--- config.mk ---
export PLATFORM = ihp-sg13g2
export DESIGN_NAME = mem_responder_flat
export DESIGN_NICKNAME = d
export VERILOG_FILES = /design/src/rtl/mem_responder_if.sv /design/src/rtl/mem_responder.sv /design/src/flat_wrapper.sv
export SDC_FILE = /design/constraint.sdc
export NUM_CORES = 1
export LEC_CHECK = 0
export ABC_AREA = 0
export BUFFER_PORTS_ARGS = -buffer_cell sg13g2_buf_2
export CAP_MARGIN = 20
export CORE_MARGIN = 17
export CORE_UTILIZATION = 45
export DETAILED_ROUTE_END_ITERATION = 8
export GPL_TIMING_DRIVEN = 0
export PLACE_DENSITY = 0.63
export SYNTH_ARGS = -nofsm -noshare
export SYNTH_HDL_FRONTEND = slang
export SYNTH_SLANG_ARGS = --single-unit
--- constraint.sdc ---
create_clock -name clk -period 0.9 [get_ports clk]
set_input_delay 0 -clock clk [delete_from_list [all_inputs] [get_ports clk]]
set_output_delay 0 -clock clk [all_outputs]
set_load 0.1 [all_outputs]
--- src/rtl/mem_responder_if.sv ---
// Bus bundle for the single-port memory responder: request side driven by the
// master (driver), response/status side driven by the slave (responder).
interface mem_responder_if #(
    parameter int ADDR_W = 4,
    parameter int DATA_W = 16,
    parameter int CNT_W  = 8
);
    logic              wr_en;
    logic              rd_en;
    logic [ADDR_W-1:0] addr;
    logic [DATA_W-1:0] wdata;
    logic [DATA_W-1:0] rdata;
    logic              rvalid;
    logic              rd_uninit;
    logic              collision;
    logic [CNT_W-1:0]  wr_count;
    logic [CNT_W-1:0]  rd_count;

    modport master (
        output wr_en, rd_en, addr, wdata,
        input  rdata, rvalid, rd_uninit, collision, wr_count, rd_count
    );

    modport slave (
        input  wr_en, rd_en, addr, wdata,
        output rdata, rvalid, rd_uninit, collision, wr_count, rd_count
    );
endinterface

--- src/rtl/mem_responder.sv ---
// Single-port memory responder: 1-cycle registered read-first RAM with
// written-since-reset tracking, collision strobe and saturating access counters.
module mem_responder #(
    parameter int                 ADDR_W     = 4,
    parameter int                 DATA_W     = 16,
    parameter int                 CNT_W      = 8,
    parameter logic [DATA_W-1:0]  UNINIT_VAL = 16'hDEAD
) (
    input  logic            clk,
    input  logic            reset,
    mem_responder_if.slave  bus
);
    localparam int DEPTH = 2 ** ADDR_W;

    logic [DATA_W-1:0] mem [DEPTH];
    logic [DEPTH-1:0]  wvalid_reg;

    logic [DATA_W-1:0] rdata_reg;
    logic              rvalid_reg;
    logic              rd_uninit_reg;
    logic              collision_reg;
    logic [CNT_W-1:0]  wr_count_reg;
    logic [CNT_W-1:0]  rd_count_reg;

    logic wr_ok;
    logic rd_ok;

    // Requests in a reset cycle are discarded entirely.
    assign wr_ok = bus.wr_en && !reset;
    assign rd_ok = bus.rd_en && !reset;

    // Contents are deliberately not cleared; wvalid_reg hides stale data.
    always_ff @(posedge clk) begin
        if (wr_ok) begin
            mem[bus.addr] <= bus.wdata;
        end
    end

    generate
        for (genvar gi = 0; gi < DEPTH; gi++) begin : g_wvalid
            always_ff @(posedge clk) begin
                if (reset) begin
                    wvalid_reg[gi] <= 1'b0;
                end else if (bus.wr_en && (bus.addr == ADDR_W'(gi))) begin
                    wvalid_reg[gi] <= 1'b1;
                end
            end
        end
    endgenerate

    // Read-first: mem and wvalid_reg are sampled before this edge's write lands.
    always_ff @(posedge clk) begin
        if (reset) begin
            rdata_reg     <= '0;
            rvalid_reg    <= 1'b0;
            rd_uninit_reg <= 1'b0;
            collision_reg <= 1'b0;
        end else begin
            rvalid_reg    <= bus.rd_en;
            rd_uninit_reg <= bus.rd_en && !wvalid_reg[bus.addr];
            collision_reg <= bus.rd_en && bus.wr_en;
            if (bus.rd_en) begin
                rdata_reg <= wvalid_reg[bus.addr] ? mem[bus.addr] : UNINIT_VAL;
            end
        end
    end

    always_ff @(posedge clk) begin
        if (reset) begin
            wr_count_reg <= '0;
            rd_count_reg <= '0;
        end else begin
            if (wr_ok && !(&wr_count_reg)) begin
                wr_count_reg <= wr_count_reg + CNT_W'(1);
            end
            if (rd_ok && !(&rd_count_reg)) begin
                rd_count_reg <= rd_count_reg + CNT_W'(1);
            end
        end
    end

    assign bus.rdata     = rdata_reg;
    assign bus.rvalid    = rvalid_reg;
    assign bus.rd_uninit = rd_uninit_reg;
    assign bus.collision = collision_reg;
    assign bus.wr_count  = wr_count_reg;
    assign bus.rd_count  = rd_count_reg;
endmodule

--- src/flat_wrapper.sv ---
// flat-port wrapper written by rule: the top's interface ports become plain ports
module mem_responder_flat 
#(
    parameter int                 ADDR_W     = 4,
    parameter int                 DATA_W     = 16,
    parameter int                 CNT_W      = 8,
    parameter logic [DATA_W-1:0]  UNINIT_VAL = 16'hDEAD
)
  (clk, reset, bus_wr_en, bus_rd_en, bus_addr, bus_wdata, bus_rdata, bus_rvalid, bus_rd_uninit, bus_collision, bus_wr_count, bus_rd_count);
  mem_responder_if #(.ADDR_W(ADDR_W), .DATA_W(DATA_W), .CNT_W(CNT_W)) bus_i ();
  input  logic clk;
  input  logic reset;
  input wire logic [$bits(bus_i.wr_en)-1:0] bus_wr_en;
  input wire logic [$bits(bus_i.rd_en)-1:0] bus_rd_en;
  input wire logic [$bits(bus_i.addr)-1:0] bus_addr;
  input wire logic [$bits(bus_i.wdata)-1:0] bus_wdata;
  output wire logic [$bits(bus_i.rdata)-1:0] bus_rdata;
  output wire logic [$bits(bus_i.rvalid)-1:0] bus_rvalid;
  output wire logic [$bits(bus_i.rd_uninit)-1:0] bus_rd_uninit;
  output wire logic [$bits(bus_i.collision)-1:0] bus_collision;
  output wire logic [$bits(bus_i.wr_count)-1:0] bus_wr_count;
  output wire logic [$bits(bus_i.rd_count)-1:0] bus_rd_count;
  assign bus_i.wr_en = bus_wr_en;
  assign bus_i.rd_en = bus_rd_en;
  assign bus_i.addr = bus_addr;
  assign bus_i.wdata = bus_wdata;
  assign bus_rdata = bus_i.rdata;
  assign bus_rvalid = bus_i.rvalid;
  assign bus_rd_uninit = bus_i.rd_uninit;
  assign bus_collision = bus_i.collision;
  assign bus_wr_count = bus_i.wr_count;
  assign bus_rd_count = bus_i.rd_count;
  mem_responder #(.ADDR_W(ADDR_W), .DATA_W(DATA_W), .CNT_W(CNT_W), .UNINIT_VAL(UNINIT_VAL)) u_core (.clk(clk), .reset(reset), .bus(bus_i));
endmodule
==> impl_metrics.json <==
{
  "h-tree-depth": 3,
  "seqPwrFrac_pct": 60.0,
  "cp-start-kind": "primary input",
  "min_period_over_period_pct": 129,
  "num_rows": 63,
  "maxSlewHeadroom_pct": 82.6,
  "multiInputGateArea_sq_um": 9410,
  "total_power_mw": 37.0,
  "hold_ws_ns": 0.0234,
  "drv_fanout": 0,
  "core_area_sq_um": 57300,
  "layout.cells.non_filler": 1459,
  "p_int_mw": 30.8,
  "route.metal4.wl_microns": 675,
  "ant_nets": 0,
  "diodes": 0,
  "hold_viol_final": 0,
  "p_clk_share_pct": 30.7,
  "worst_pin_slew_ns": 0.436,
  "regToRegEndpoint": "u_core.bus.rdata[11]$_SDFFE_PP0P_",
  "power.density_nw_per_um2": 1140,
  "area.growth.synth_to_final_pct": 24.1,
  "syn_area_sq_um": 26100,
  "antenna_found_initial": 0,
  "clock-sinks": 307,
  "yosysSeqAreaShare_pct": 57.6,
  "cts_tree": "done",
  "failed_checks": "negative setup slack",
  "yosysWarnings": 1,
  "p_leak_nw": 1820,
  "placed_cell_area_sq_um": 29200,
  "synth_cell_types": 31,
  "grt_pass1_wl_mm": 77.3,
  "hold_path.class": "in2reg",
  "switching_power_mw": 6.18,
  "synth.avg_cell_area_sq_um": 27.5,
  "grt_pass1_vias": 9505,
  "crit_chain": "buf_16 > buf_8 > buf_1 > buf_2 > buf_2 > mux4_1 > a22oi_1 > and4_1 > nor3_2",
  "port_buffers": 37,
  "finalMaxSlewViolations": 0,
  "largest_register_ffs": 256,
  "max_stage_delay_ns": 0.24,
  "dp_hpwl_mm": 40.2,
  "num_vias": 8634,
  "fmax_ghz": 0.859,
  "clockBufferDepth": 3,
  "grt_overflow": 0,
  "final_area_sq_um": 32400,
  "cts_root_buf": "buf_8",
  "die-area_sq_um": 75500,
  "cp.arrival_ns": 1.34,
  "p_comb_share_pct": 9.3,
  "cts_made_buffers": 48,
  "wl_per_cell_microns": 36.7,
  "required_ns": 1.07,
  "critPathLaunch": "bus_addr[0]",
  "critPathCaptureType": "flip-flop",
  "layout_min_cycle_time_ns": 1.16,
  "path_clk_slew_ns": 0.03,
  "holdPathEnd": "u_core.wvalid_reg[15]$_SDFFE_PP0P_",
  "irDropWorstVdd_v": 0.0160,
  "initial_core_util_pct": 45.6,
  "die-width_microns": 275,
  "grt_max_degree": 9,
  "place_ws_ns": -1.16,
  "maxCapViolCount": 0,
  "worstHoldPathCells": 4,
  "vias_per_cell": 5.92,
  "swShare_pct": 16.7,
  "grt_setup_unrepaired": "yes",
  "ys.flop_type": "dfrbpq_1",
  "wirelength_mm": 53.6,
  "register_area_sq_um": 15100,
  "first_iter_violations": 329,
  "route.metal3.wl_mm": 25.7,
  "route.detailed.drc": 0,
  "rr_worst_depth": 7,
  "insertion_delay_ns": 0.32,
  "setup_viol": 28,
  "place_inst": 1355,
  "skew_ns": 0.0114,
  "io_pins": 59,
  "crit_type": "in2reg",
  "finalNetCount": 1483,
  "r2r_slack_ns": -0.24,
  "dr.pass1.iters": 4,
  "hp-start": "reset",
  "die_h_microns": 275,
  "worst_slack_ns": -0.264,
  "reg2reg_from": "u_core.wvalid_reg[11]$_SDFFE_PP0P_",
  "wl_metal2_mm": 27.2,
  "slowest_stage": "buf_2",
  "critPathMaxFanout": 8,
  "grtUsageTotal_pct": 9.27,
  "status": "complete, but fails checks",
  "ys_ff_latch": 307,
  "synthCells": 949,
  "drive_gt1_share_pct": 17.3,
  "path_common_cell": "buf_2",
  "tap_cells": 0,
  "finalWeightedCongestion": 0.465,
  "fillers": 2817
}
-- routing by layer --
layer   GRT usage [%]  up-vias  share of wire (%)
Metal5              0        -                  0
Metal4              0        0                1.3
Metal3           16.2      105                 48
Metal2           21.3     4041                 51
Metal1              -     4488                  -
-- cells in the final DEF, fill, tap and decap left out, types with 10 or more instances in the layout --
cell type | netlist | routed
tiehi | 1 | 307
dfrbpq_1 | 307 | 288
mux2_1 | 256 | 256
buf_1 | 41 | 81
buf_2 | 14 | 73
mux4_1 | 68 | 68
buf_8 | 32 | 58
buf_16 | 10 | 53
nand2b_1 | 37 | 35
a22oi_1 | 34 | 34
nor2_1 | 28 | 24
buf_4 | 4 | 22
dfrbpq_2 | 0 | 19
dlygate4sd3_1 | 0 | 18
and2_1 | 17 | 17
nand3_1 | 12 | 12
nor3_2 | 8 | 11
nand2_1 | 12 | 11
and4_1 | 11 | 10
a21oi_1 | 10 | 10
nor3_1 | 13 | 10
-- stage by stage --
stage,TNS [ns],utilization [%]
3_3_place_gp,-38.73,50.1
6_report,-3.56,56.5
3_5_place_dp,-121.40,50.9
2_1_floorplan,-1.67,-
4_1_cts,-3.93,55.8
5_1_grt,-5.82,56.5
-- area by class of cell --
type,instances,area share [%]
inverter,7,0.118
buffer,101,5.23
tie,307,6.88
multi-input combinational,533,29.1
sequential,307,46.5
timing repair buffer,154,5.78
clock buffer,50,6.40
-- power by group through the flow --
stage          clock (mW)  sequential (mW)  combinational [mW]
2_1_floorplan           0             22.3                2.43
3_3_place_gp            0             22.3                3.12
5_1_grt              11.9             22.4                3.73
6_report             11.3             22.2                3.44
4_1_cts              11.4             22.2                3.40
3_5_place_dp            0             22.3                3.26
-- cell usage after synthesis, drive strengths merged, types with 2 or more instances --
cell	count	area [sq um]
dfrbpq	307	15000
mux2	256	4640
buf	101	1690
mux4	68	2590
nand2b	38	350
a22oi	34	369
nor2	30	225
nor3	21	249
and2	17	154
nand2	13	98.0
nand3	12	109
and4	11	160
a21oi	10	90.7
xnor2	8	116
inv	7	38.1
nor2b	4	39.9
nand3b	3	38.1
o21ai	3	27.2
nor4	2	21.8
xor2	2	29.0
-- worst max-delay path by stage --
stage	end	cells after the start
floorplan	u_core.bus.wr_count[1]$_SDFFE_PP0P_	5
finish	u_core.bus.rdata[11]$_SDFFE_PP0P_	9
detailed placement	u_core.bus.rdata[5]$_SDFFE_PP0P_	9
global placement	u_core.bus.rdata[10]$_SDFFE_PP0P_	6
CTS	u_core.bus.rdata[10]$_SDFFE_PP0P_	7
global route	u_core.bus.rdata[0]$_SDFFE_PP0P_	6
-- logic make-up (layout without fill, tap and decap cells) --
family	Yosys count	count (layout)	synth area share [%]
flops	307	307	57.6
other cells	1	307	0.0278
xor+xnor	10	10	0.556
simple gates	152	152	5.58
buf+inv	108	312	6.62
compound gates	47	47	1.87
mux	324	324	27.7
-- timing repair --
item	CTS	global route
endpoints found under the setup margin	152	115
setup buffers	23	13
pin swaps	16	15
hold buffers	18	0
gates cloned	0	0
hold endpoints to repair	94	0
gates resized for setup	73	44
-- worst max-delay path: cells and delay by family --
kind | cells | cell delay (ns)
buffers and inverters | 5 | 0.74
AND/OR/NAND/NOR | 2 | 0.29
AO/OA/AOI/OAI | 1 | 0.11
multiplexers | 1 | 0.19
(Power assumes the default switching activity.)
